## src/rtl/scan_sequencer.sv

```systemverilog
// rtl/scan_sequencer.sv - 2-D tile scan controller driving one address_generator
//
// Walks `rows` rows of (last_col+1) consecutive addresses, advancing the
// generator base by `stride` at every row end, and presents each generator
// address on a valid/ready stream to a memory read port.
//
// Optional build macro: SCAN_STALL_COUNTER_EN adds the stall_cycles output.
//
// Ports:
//   clk, rst            clock, asynchronous active-low reset
//   start, abort        scan request (IDLE only) / synchronous cancel
//   cfg_base            first address of the tile
//   cfg_stride          base increment per row
//   cfg_last_col        columns per row minus one
//   cfg_rows            row count, 0 = empty scan
//   busy, done          LOAD..last accept / one-cycle completion pulse
//   addr_valid          generator address presented to memory
//   addr_ready          memory accepts the address
//   row_idx             current row index
//   ag_*                control outputs to / readback from the generator
//   stall_cycles        (SCAN_STALL_COUNTER_EN only) SCAN cycles with addr_ready=0

module scan_sequencer #(
  parameter int CELL_COUNT   = 2048,
  parameter int MAX_OFFSET   = 16,
  parameter int MAX_ROWS     = 256,
  parameter int OFFSET_WIDTH = $clog2(MAX_OFFSET),
  parameter int ADDR_WIDTH   = $clog2(CELL_COUNT),
  parameter int ROW_WIDTH    = $clog2(MAX_ROWS) + 1
) (
  input  logic                    clk,
  input  logic                    rst,
  input  logic                    start,
  input  logic                    abort,
  input  logic [ADDR_WIDTH-1:0]   cfg_base,
  input  logic [ADDR_WIDTH-1:0]   cfg_stride,
  input  logic [OFFSET_WIDTH-1:0] cfg_last_col,
  input  logic [ROW_WIDTH-1:0]    cfg_rows,
  output logic                    busy,
  output logic                    done,
  output logic                    addr_valid,
  input  logic                    addr_ready,
  output logic [ROW_WIDTH-1:0]    row_idx,
  output logic                    ag_offset_rst,
  output logic                    ag_offset_upcount,
  output logic                    ag_offset_cen,
  output logic [OFFSET_WIDTH-1:0] ag_offset_max_count,
  output logic                    ag_base_reg_rst,
  output logic [ADDR_WIDTH-1:0]   ag_base_init,
  output logic [ADDR_WIDTH-1:0]   ag_base_in,
  input  logic                    ag_offset_co,
  input  logic [ADDR_WIDTH-1:0]   ag_base_out
`ifdef SCAN_STALL_COUNTER_EN
  ,
  output logic [15:0]             stall_cycles
`endif
);

  typedef enum logic [1:0] {
    S_IDLE = 2'd0,
    S_LOAD = 2'd1,
    S_SCAN = 2'd2,
    S_DONE = 2'd3
  } state_t;

  state_t state_q, state_d;

  logic [ADDR_WIDTH-1:0]   base_q;
  logic [ADDR_WIDTH-1:0]   stride_q;
  logic [OFFSET_WIDTH-1:0] last_col_q;
  logic [ROW_WIDTH-1:0]    rows_q;
  logic [ROW_WIDTH-1:0]    row_q;

  logic abort_act;
  logic accept;
  logic row_end;
  logic last_row;
  logic cfg_load;

  // abort is meaningless in IDLE; everywhere else it beats start and accept.
  assign abort_act = abort && (state_q != S_IDLE);
  assign accept    = (state_q == S_SCAN) && addr_ready && !abort_act;
  assign row_end   = accept && ag_offset_co;
  assign last_row  = (row_q == (rows_q - ROW_WIDTH'(1)));
  assign cfg_load  = (state_q == S_IDLE) && start && (cfg_rows != '0);

  always_ff @(posedge clk or negedge rst) begin
    if (!rst) begin
      state_q <= S_IDLE;
    end else begin
      state_q <= state_d;
    end
  end

  always_comb begin
    state_d = state_q;
    case (state_q)
      S_IDLE: begin
        if (start) begin
          state_d = (cfg_rows != '0) ? S_LOAD : S_DONE;
        end
      end
      S_LOAD: state_d = S_SCAN;
      S_SCAN: begin
        if (row_end && last_row) begin
          state_d = S_DONE;
        end
      end
      S_DONE: state_d = S_IDLE;
      default: state_d = S_IDLE;
    endcase
    if (abort_act) begin
      state_d = S_IDLE;
    end
  end

  always_ff @(posedge clk or negedge rst) begin
    if (!rst) begin
      base_q     <= '0;
      stride_q   <= '0;
      last_col_q <= '0;
      rows_q     <= '0;
    end else if (cfg_load) begin
      base_q     <= cfg_base;
      stride_q   <= cfg_stride;
      last_col_q <= cfg_last_col;
      rows_q     <= cfg_rows;
    end
  end

  always_ff @(posedge clk or negedge rst) begin
    if (!rst) begin
      row_q <= '0;
    end else if (state_q == S_LOAD && !abort_act) begin
      row_q <= '0;
    end else if (row_end) begin
      row_q <= row_q + ROW_WIDTH'(1);
    end
  end

  // The generator reset strobes are also forced while rst is low so the
  // generator sits in its reset state together with this controller.
  always_comb begin
    busy            = (state_q == S_LOAD) || (state_q == S_SCAN);
    done            = (state_q == S_DONE) && !abort_act;
    addr_valid      = (state_q == S_SCAN);
    ag_offset_cen   = accept;
    ag_offset_rst   = !rst || (state_q == S_LOAD) || abort_act;
    ag_base_reg_rst = !rst || (state_q == S_LOAD) || abort_act;
  end

  assign row_idx             = row_q;
  assign ag_offset_upcount   = 1'b1;
  assign ag_offset_max_count = last_col_q;
  assign ag_base_init        = base_q;
  // Wraps modulo 2^ADDR_WIDTH by truncation.
  assign ag_base_in          = ag_base_out + stride_q;

`ifdef SCAN_STALL_COUNTER_EN
  logic [15:0] stall_q;

  always_ff @(posedge clk or negedge rst) begin
    if (!rst) begin
      stall_q <= '0;
    end else if (state_q == S_LOAD) begin
      stall_q <= '0;
    end else if (state_q == S_SCAN && !addr_ready && stall_q != 16'hFFFF) begin
      stall_q <= stall_q + 16'd1;
    end
  end

  assign stall_cycles = stall_q;
`endif

endmodule

```

## config.mk

```make
export PLATFORM = ihp-sg13g2
export DESIGN_NAME = scan_sequencer
export DESIGN_NICKNAME = d
export VERILOG_FILES = /design/src/rtl/scan_sequencer.sv
export SDC_FILE = /design/constraint.sdc
export NUM_CORES = 1
export LEC_CHECK = 0
export BUFFER_PORTS_ARGS = -buffer_cell sg13g2_buf_2
export CAP_MARGIN = 20
export CORE_MARGIN = 20
export CORE_UTILIZATION = 27
export DETAILED_ROUTE_END_ITERATION = 12
export PLACE_DENSITY_LB_ADDON = 0.12
export SYNTH_ARGS = -nofsm -noshare
export SYNTH_HDL_FRONTEND = slang
export SYNTH_SLANG_ARGS = --single-unit
```

## constraint.sdc

```tcl
create_clock -name clk -period 1.9 [get_ports clk]
set_input_delay 0.19 -clock clk [delete_from_list [all_inputs] [get_ports clk]]
set_output_delay 0.19 -clock clk [all_outputs]
set_load 0.03 [all_outputs]
```

==> flow_summary.json, run 1 <==
{
  "syn_inst": 242,
  "cts_max_path_buffers": 2,
  "globalRouteOverflowTotal": 0,
  "dr_wl_metal4_um": 0,
  "nets": 410,
  "drive_gt1_frac": 0.324,
  "finalMaxSlewViolations": 0,
  "post-route-period-util": 0.925,
  "max_slew_margin": 0.905,
  "maxCapViolCount": 0,
  "clock_latency_ns": 0.23,
  "areaGrowthSynthToFinish_pct": 23.6,
  "fin_util": 0.349,
  "io_buffer_count": 92,
  "htreeDepth": 3,
  "tap_cells": 0,
  "dpl-instance-area_sq_um": 5460,
  "synth-seq-area-share": 0.494,
  "cts_made_buffers": 9,
  "crit_type": "reg -> out",
  "cts_tree": "done",
  "yosys_register_bits": 46,
  "layout.area.seq_sq_um": 2260,
  "highest_layer": "Metal3",
  "peakVddDrop_mv": 3.74,
  "coreArea_sq_um": 16200,
  "outcome": "complete, no violations",
  "critPathLaunch": "stride_q[1]",
  "multi_input_area_sq_um": 2200,
  "wire_per_inst_um": 27.2,
  "grt_pass1_vias": 2217,
  "critical_path_required_ns": 1.71,
  "root_buffer": "buf_4",
  "critPathMaxFanout": 5,
  "skew_ns": 0.00317,
  "wl_metal3_um": 4610,
  "worst_slack_ns": 0.143,
  "powerDensity_nw_per_um2": 539,
  "io_pins": 94,
  "yosys_warnings": 1,
  "die_h_um": 170,
  "drt_first_pass_iters": 4,
  "place_ws_ns": 0.319,
  "gp_congestion": 0.530,
  "syn_area_sq_um": 4560,
  "synth_area_per_cell_sq_um": 18.8,
  "syn-num-nets": 294,
  "ant_nets": 0,
  "grt_pass1_wl_um": 14900,
  "tns_ns": 0,
  "drt-total-wl_um": 9730,
  "period_minus_slack_ns": 1.76,
  "fill_cells": 1065,
  "diodes": 0,
  "dp_hpwl_um": 8070,
  "setup_viol": 0,
  "hold_viol": 0,
  "grt_usage": 0.0471,
  "end_kind": "output pin",
  "std_cell_rows": 33,
  "hold_class": "in -> reg",
  "yosysUniqueCellTypes": 31,
  "wl_metal2_um": 5120,
  "cp.arrival_ns": 1.57,
  "start_util": 0.282,
  "synth_top_area_share": 0.494,
  "hold_path.startpoint": "abort",
  "startpoint_type": "flop",
  "initialDrtViolationCount": 51,
  "rsz0062_at_grt": "false",
  "grt_max_degree": 9,
  "via_per_inst": 5.52,
  "cts.sinks": 46,
  "worst_pin_slew_ns": 0.239,
  "synthTopCellsByArea": "dfrbpq_1, mux2_1, xnor2_1, xor2_1, nor2_1",
  "leakagePower_nw": 682,
  "fp.dieW_um": 170,
  "drv_fanout": 0,
  "clk_pin_slew_ns": 0.04,
  "drc": 0,
  "r2r-start": "rows_q[0]",
  "num_vias": 1977,
  "die-area_sq_um": 28900,
  "yosys.area.top_type": "dfrbpq_1",
  "antenna_found_initial": 0,
  "final_cell_area_sq_um": 5640,
  "max_freq_mhz": 569
}
[worst paths after layout]
| kind | end | slack, ns | depth (start not counted) |
|---|---|---|---|
| min in group asynchronous | row_idx[4] | 0.17 | 1 |
| worst max register to register | state_q[0] | 0.57 | 7 |
| worst max-delay path | ag_base_in[9] | 0.14 | 10 |
| worst min register to register | ag_offset_max_count[1] | 0.32 | 1 |
| max in group asynchronous | stride_q[8] | 1.18 | 3 |
| worst min-delay path | state_q[1] | 0.13 | 2 |
[cells by family (layout without fill, tap and decap cells)]
family / after synthesis / in the layout / share of synthesized area
other cells: 1 / 1 / 0.00159
mux: 36 / 36 / 0.143
flops: 46 / 46 / 0.494
buf+inv: 16 / 132 / 0.0227
simple gates: 78 / 78 / 0.156
xor+xnor: 35 / 35 / 0.111
compound gates: 30 / 30 / 0.0704
[power breakdown]
| group | internal, mW | switching [mW] |
|---|---|---|
| registers | 1.57 | 0.114 |
| logic | 0.440 | 0.528 |
| clock network | 0.177 | 0.208 |
| total | 2.19 | 0.851 |
[worst max-delay path, stage by stage, from the launching register on]
cell	delay (ns)
dfrbpq_2	0.21
a22oi_1	0.07
or2_1	0.16
a221oi_1	0.20
nor2_2	0.08
a21oi_2	0.12
buf_1	0.10
o21ai_1	0.06
a21oi_1	0.10
xnor2_1	0.11
buf_2	0.13
[state kept, by name, indices dropped and copies added, names as in the netlist]
| name | flops |
|---|---|
| ag_base_init | 11 |
| row_idx | 9 |
| rows_q | 9 |
| stride_q | 11 |
| ag_offset_max_count | 4 |
| state_q | 2 |
[timing repair]
item | CTS | global route
setup buffers | 0 | 3
setup endpoints to repair | 0 | 1
endpoints found under the hold margin | 0 | 0
hold buffers | 0 | 0
resized for setup | 0 | 3
[cell type report]
cell class	instances	area share
tie cells	1	0.00129
inverters	10	0.00966
flip-flops and latches	46	0.401
clock inverters	2	0.00193
repair buffers	111	0.173
multi-input cells	179	0.390
clock buffers	9	0.0232
[cells in the mapped netlist, drive strengths merged]
master  instances
nand2          16
and2            4
xor2           13
a221oi          4
tiehi           1
inv            10
nor3            6
a21o            2
nor4            5
and3            1
mux2           36
nor2b           2
or3             3
xnor2          22
dfrbpq         46
o21ai          14
nand3           3
a21oi           8
nor2           24
buf             6
nand2b          4
a22oi           2
or2             7
nand4           3
[stage by stage]
| step | instances | power [mW] | hold slack (ns) |
|---|---|---|---|
| global placement | 344 | 2.67 | 0.299 |
| floorplan | 242 | 2.33 | 0.271 |
| detailed placement | 344 | 2.68 | 0.311 |
| global route | 358 | 3.20 | 0.112 |
| CTS | 355 | 3.07 | 0.117 |
| finish | 358 | 3.04 | 0.133 |
[routing by layer]
layer | vias up | global-route usage
Metal1 | 1099 | -
Metal2 | 878 | 0.113
Metal3 | 0 | 0.0788
Metal4 | 0 | 0
Metal5 | - | 0
[cells in the final DEF, fill, tap and decap left out, types with 3 or more instances in the layout]
cell,count
a21oi_1,5
nor3_1,4
or3_1,3
buf_2,94
dfrbpq_1,44
nand4_1,3
buf_4,9
xnor2_1,22
mux2_1,36
inv_1,12
nor4_1,3
nor2_1,22
o21ai_1,14
or2_1,7
a21oi_2,3
xor2_1,13
nand2_1,15
a221oi_1,4
nand2b_1,3
and2_1,4
buf_1,17
nand3_1,3
No activity file was read; power rests on OpenSTA's default activity.
==> run 2, diff against run 1 <==
==> constraint.sdc (replaced) <==
create_clock -name clk -period 1.9 [get_ports clk]
set_input_delay 0.19 -clock clk [delete_from_list [all_inputs] [get_ports clk]]
set_output_delay 0.19 -clock clk [all_outputs]
set_load 0.02 [all_outputs]
==> run 2 against run 1 <==
  * Critical path depth did not move
  * Clock skew increased by 0.00052 ns
  * Utilization hardly changed
  * Combinational power down 9.8%
  * Die area unchanged
  * Worst hold slack better by 0.0051 ns
  * Sequential cell count did not move
  * Sequential power hardly changed
  * Critical endpoint unchanged
  * Critical path type unchanged
  * Fmax decreased by 0.68%
==> flow_summary.json, run 2 (synthesis results as in run 1) <==
{
  "start_util": 0.282,
  "clock_latency_ns": 0.23,
  "wl_metal2_um": 5020,
  "fp.dieW_um": 170,
  "coreArea_sq_um": 16200,
  "cp_slowest_stage_delay_ns": 0.23,
  "drive_gt1_frac": 0.321,
  "drt-total-wl_um": 9650,
  "ctsHoldBuffers": 0,
  "diodes": 0,
  "p_sw_mw": 0.764,
  "final_cell_mix": "buf_2, dfrbpq_1, mux2_1, nor2_1, xnor2_1",
  "io_buffer_count": 92,
  "initialDrtViolationCount": 41,
  "peakVddDrop_mv": 5.12,
  "maxCapViolCount": 0,
  "root_buffer": "buf_4",
  "die-area_sq_um": 28900,
  "max_freq_mhz": 565,
  "htreeDepth": 3,
  "grt_usage": 0.0462,
  "wl_metal3_um": 4620,
  "cts_max_path_buffers": 2,
  "tns_ns": 0,
  "finalMaxSlewViolations": 0,
  "io_pins": 94,
  "final_cell_area_sq_um": 5630,
  "setup_viol": 0,
  "num_vias": 1933,
  "cts_made_buffers": 9,
  "layout.area.seq_sq_um": 2260,
  "grt_pass1_wl_um": 14500,
  "clk_pin_slew_ns": 0.04,
  "die_h_um": 170,
  "globalRouteOverflowTotal": 0,
  "critPathMaxFanout": 4,
  "post-route-period-util": 0.931,
  "areaGrowthSynthToFinish_pct": 23.5,
  "dp_hpwl_um": 7920,
  "grt_max_degree": 9,
  "drc": 0,
  "multi_input_area_sq_um": 2200,
  "cts.sinks": 46,
  "wire_per_inst_um": 26.9,
  "dpl-instance-area_sq_um": 5470,
  "power.total_mw": 2.94,
  "layout_commonest_cell": "buf_2",
  "switching_share": 0.260,
  "tap_cells": 0,
  "nets": 410,
  "worst_pin_slew_ns": 0.243,
  "drt_first_pass_iters": 4,
  "std_cell_rows": 33,
  "cp.arrival_ns": 1.58,
  "worstPathCellList": "a22oi_1 -> or2_1 -> a221oi_1 -> nor2_1 -> a21oi_2 -> buf_1 -> o21ai_1 -> a21oi_1 -> xnor2_1 -> buf_2",
  "startpoint_type": "flop",
  "dr_wl_metal4_um": 3,
  "powerDensity_nw_per_um2": 523,
  "period_minus_slack_ns": 1.77,
  "cp_num_buf_inv": 2,
  "p_comb_frac": 0.297,
  "hold_viol": 0,
  "critical_path_required_ns": 1.71,
  "share_clk_of_total_power": 0.133,
  "skew_ns": 0.00368,
  "grt_pass1_vias": 2156,
  "p_int_mw": 2.18,
  "fill_cells": 1063,
  "via_per_inst": 5.40,
  "ant_nets": 0,
  "crit_type": "reg -> out",
  "cp_top_family": "compound AO/OA/AOI/OAI gates",
  "end_kind": "output pin",
  "pwr-share-seq": 0.571,
  "hold_class": "in -> reg",
  "max_slew_margin": 0.903,
  "gp_congestion": 0.533,
  "antenna_found_initial": 0,
  "cts_tree": "done",
  "drv_fanout": 0,
  "slowest_stage": "dfrbpq_1",
  "outcome": "complete, no violations",
  "leakagePower_nw": 684
}
==> run 2: path summary, 6_finish.rpt <==
path / from / endpoint / slack [ns] / depth (start not counted)
max in group asynchronous: rst / stride_q[6] / 1.20 / 3
max: stride_q[0] / ag_base_in[9] / 0.13 / 10
min reg2reg: state_q[0] / state_q[0] / 0.32 / 1
min in group asynchronous: rst / row_idx[3] / 0.22 / 1
min: abort / state_q[1] / 0.14 / 2
max reg2reg: rows_q[0] / state_q[0] / 0.59 / 7
==> run 2: routing by layer <==
metal	track usage	part of all wire
Metal2	0.112	0.52
Metal3	0.0771	0.48
Metal4	0	0.00031
Metal5	0	0
==> run 2: area by class of cell <==
type                    instances  area share
tie cells                       1     0.00129
repair buffers                111       0.174
multi-input cells             179       0.390
clock buffers                   9      0.0232
clock inverters                 2     0.00193
inverters                      10     0.00966
flip-flops and latches         46       0.400
==> run 2: power groups by stage <==
stage          clock network [mW]  registers [mW]  logic, mW
2_1_floorplan                   0            1.72      0.525
3_3_place_gp                    0            1.70      0.885
3_5_place_dp                    0            1.70      0.884
4_1_cts                     0.415            1.68      0.888
5_1_grt                     0.451            1.70      0.953
6_report                    0.391            1.68      0.873
==> run 2: stage by stage <==
| stage | hold WS (ns) | setup slack, ns | util | instances |
|---|---|---|---|---|
| after CTS | 0.114 | 0.103 | 0.347 | 356 |
| after detailed placement | 0.307 | 0.346 | 0.339 | 345 |
| after floorplan | 0.271 | 0.540 | - | 242 |
| after global routing | 0.106 | -0.0125 | 0.348 | 358 |
| after global placement | 0.300 | 0.353 | 0.339 | 345 |
| final | 0.139 | 0.131 | 0.348 | 358 |
==> run 2: what timing repair did <==
action	CTS	global route
resized for setup	0	1
setup buffers	0	2
hold endpoints to repair	0	0
endpoints found under the setup margin	0	1
==> run 3, diff against run 2 <==
Settings changed: GPL_TIMING_DRIVEN set to 0.
==> run 3 against run 2 <==
  * Sequential cell count did not move
  * Total power increased by 0.52%
  * Critical path depth decreased by 1
  * Clock power increased by 3%
  * Final cell count increased by 0.28%
  * Global-route usage up 0.17 points
  * Clock-buffer cell count is the same
  * Sequential share of layout area down 0.071 points
  * Register-to-register slack worse by 0.07 ns
  * Utilization is essentially flat
  * Critical endpoint is now ag_base_in[10]
==> flow_summary.json, run 3 (synthesis results as in run 1) <==
{
  "worst_pin_slew_ns": 0.256,
  "p_int_mw": 2.18,
  "ctsHoldBuffers": 0,
  "grtUsagemetal4": 0,
  "tap_cells": 0,
  "maxCapViolCount": 0,
  "r2r_slack_ns": 0.52,
  "layout_commonest_cell": "buf_2",
  "startpoint_type": "flop",
  "fp.dieW_um": 170,
  "critical_path_required_ns": 1.71,
  "leakagePower_nw": 685,
  "root_buffer": "buf_4",
  "r2r_cells": 8,
  "initialDrtViolationCount": 67,
  "end_kind": "output pin",
  "final_cells": 359,
  "cts.sinks": 46,
  "grt_usage": 0.0479,
  "nets": 411,
  "globalRouteOverflowTotal": 0,
  "hold_path.startpoint": "abort",
  "areaGrowthSynthToFinish_pct": 23.6,
  "drive_gt1_frac": 0.318,
  "metal3_usage": 0.0822,
  "crit_end": "ag_base_in[10]",
  "via_per_inst": 5.43,
  "num_vias": 1948,
  "grt_max_degree": 9,
  "dp_hpwl_um": 8290,
  "hold_class": "in -> reg",
  "busiest_layer": "Metal2",
  "die_h_um": 170,
  "period_minus_slack_ns": 1.78,
  "p_sw_mw": 0.781,
  "drc": 0,
  "ant_nets": 0,
  "die-area_sq_um": 28900,
  "crit_type": "reg -> out",
  "metal2_usage": 0.113,
  "p_comb_frac": 0.297,
  "htreeDepth": 3,
  "clock_latency_ns": 0.23,
  "coreArea_sq_um": 16200,
  "max_slew_margin": 0.898,
  "post-cts-setup-buffers": 0,
  "post-route-period-util": 0.938,
  "skew_ns": 0.00423,
  "r2r-start": "state_q[1]",
  "clk_pin_slew_ns": 0.05,
  "grt_pass1_wl_um": 14900,
  "cts_tree": "done",
  "hold_viol": 0,
  "antenna_found_initial": 0,
  "fill_cells": 1060,
  "max_freq_mhz": 561,
  "drt_first_pass_iters": 4,
  "rsz0062_at_grt": "false",
  "wire_per_inst_um": 28.0,
  "hold_ws_ns": 0.138,
  "tns_ns": 0,
  "powerDensity_nw_per_um2": 525,
  "drt-total-wl_um": 10000,
  "cp.arrival_ns": 1.59,
  "critPathMaxFanout": 5,
  "final_cell_mix": "buf_2, dfrbpq_1, mux2_1, nor2_1, xnor2_1",
  "finalMaxSlewViolations": 0,
  "drv_fanout": 0,
  "cts_max_path_buffers": 2,
  "grt_pass1_vias": 2161,
  "peakVddDrop_mv": 5.20,
  "setup_viol": 0,
  "switching_share": 0.264,
  "gp_congestion": 0.528,
  "critPathLaunch": "stride_q[0]",
  "start_util": 0.282,
  "diodes": 0,
  "share_clk_of_total_power": 0.135,
  "io_buffer_count": 92,
  "ctsResizeCount": 0,
  "std_cell_rows": 33,
  "rr_endpoint": "stride_q[4]",
  "placed_cells": 347,
  "outcome": "complete, no violations",
  "pwr-share-seq": 0.568,
  "cts_made_buffers": 9,
  "io_pins": 94
}
[run 3: changes by cell type in the layout (fill, tap and decap cells not counted)]
cell	before	now
buf_1	16	17
dfrbpq_1	45	46
dfrbpq_2	1	0
[run 3: cell type report]
class                      instances  area (sq um)  area share
clock inverter                     2          10.9     0.00193
tie                                1          7.26     0.00129
multi-input combinational        179          2200       0.389
buffer                             6          49.0     0.00869
inverter                          10          54.4     0.00966
timing repair buffer             106           936       0.166
sequential                        46          2250       0.400
clock buffer                       9           131      0.0232
[run 3: how the worst min path moves through the flow]
stage,end,depth (start not counted)
after CTS,state_q[1],2
after floorplan,state_q[1],1
after detailed placement,state_q[0],1
after global routing,state_q[1],2
final,state_q[1],2
after global placement,state_q[0],1
[run 3: metal layers]
layer | routed length, um | up-vias
Metal1 | - | 1100
Metal2 | 5180 | 846
Metal3 | 4850 | 2
Metal4 | 11 | 0
Metal5 | 0 | -
[run 3: worst max-delay path, cell delays in order (launching register included)]
cell and delay [ns]:
dfrbpq_1 0.24, a22oi_1 0.08, or2_1 0.16, a221oi_1 0.18, nor2_1 0.11, a21oi_2 0.13
nor4_2 0.07, nor4_2 0.15, xnor2_1 0.11, buf_2 0.12
[run 3: through the flow]
step	worst slack [ns]	power, mW	area, sq um	utilization
2_1_floorplan	0.540	2.24	4560	-
3_3_place_gp	0.317	2.58	5390	0.334
3_5_place_dp	0.196	2.59	5490	0.340
4_1_cts	0.0681	3.00	5630	0.348
5_1_grt	0.00412	3.11	5640	0.349
6_report	0.118	2.96	5640	0.349
[run 3: power groups by stage]
stage / Sequential, mW / Combinational, mW / Clock (mW)
2_1_floorplan: 1.72 / 0.525 / 0
3_3_place_gp: 1.70 / 0.876 / 0
3_5_place_dp: 1.70 / 0.891 / 0
4_1_cts: 1.68 / 0.893 / 0.423
5_1_grt: 1.70 / 0.956 / 0.457
6_report: 1.68 / 0.878 / 0.401
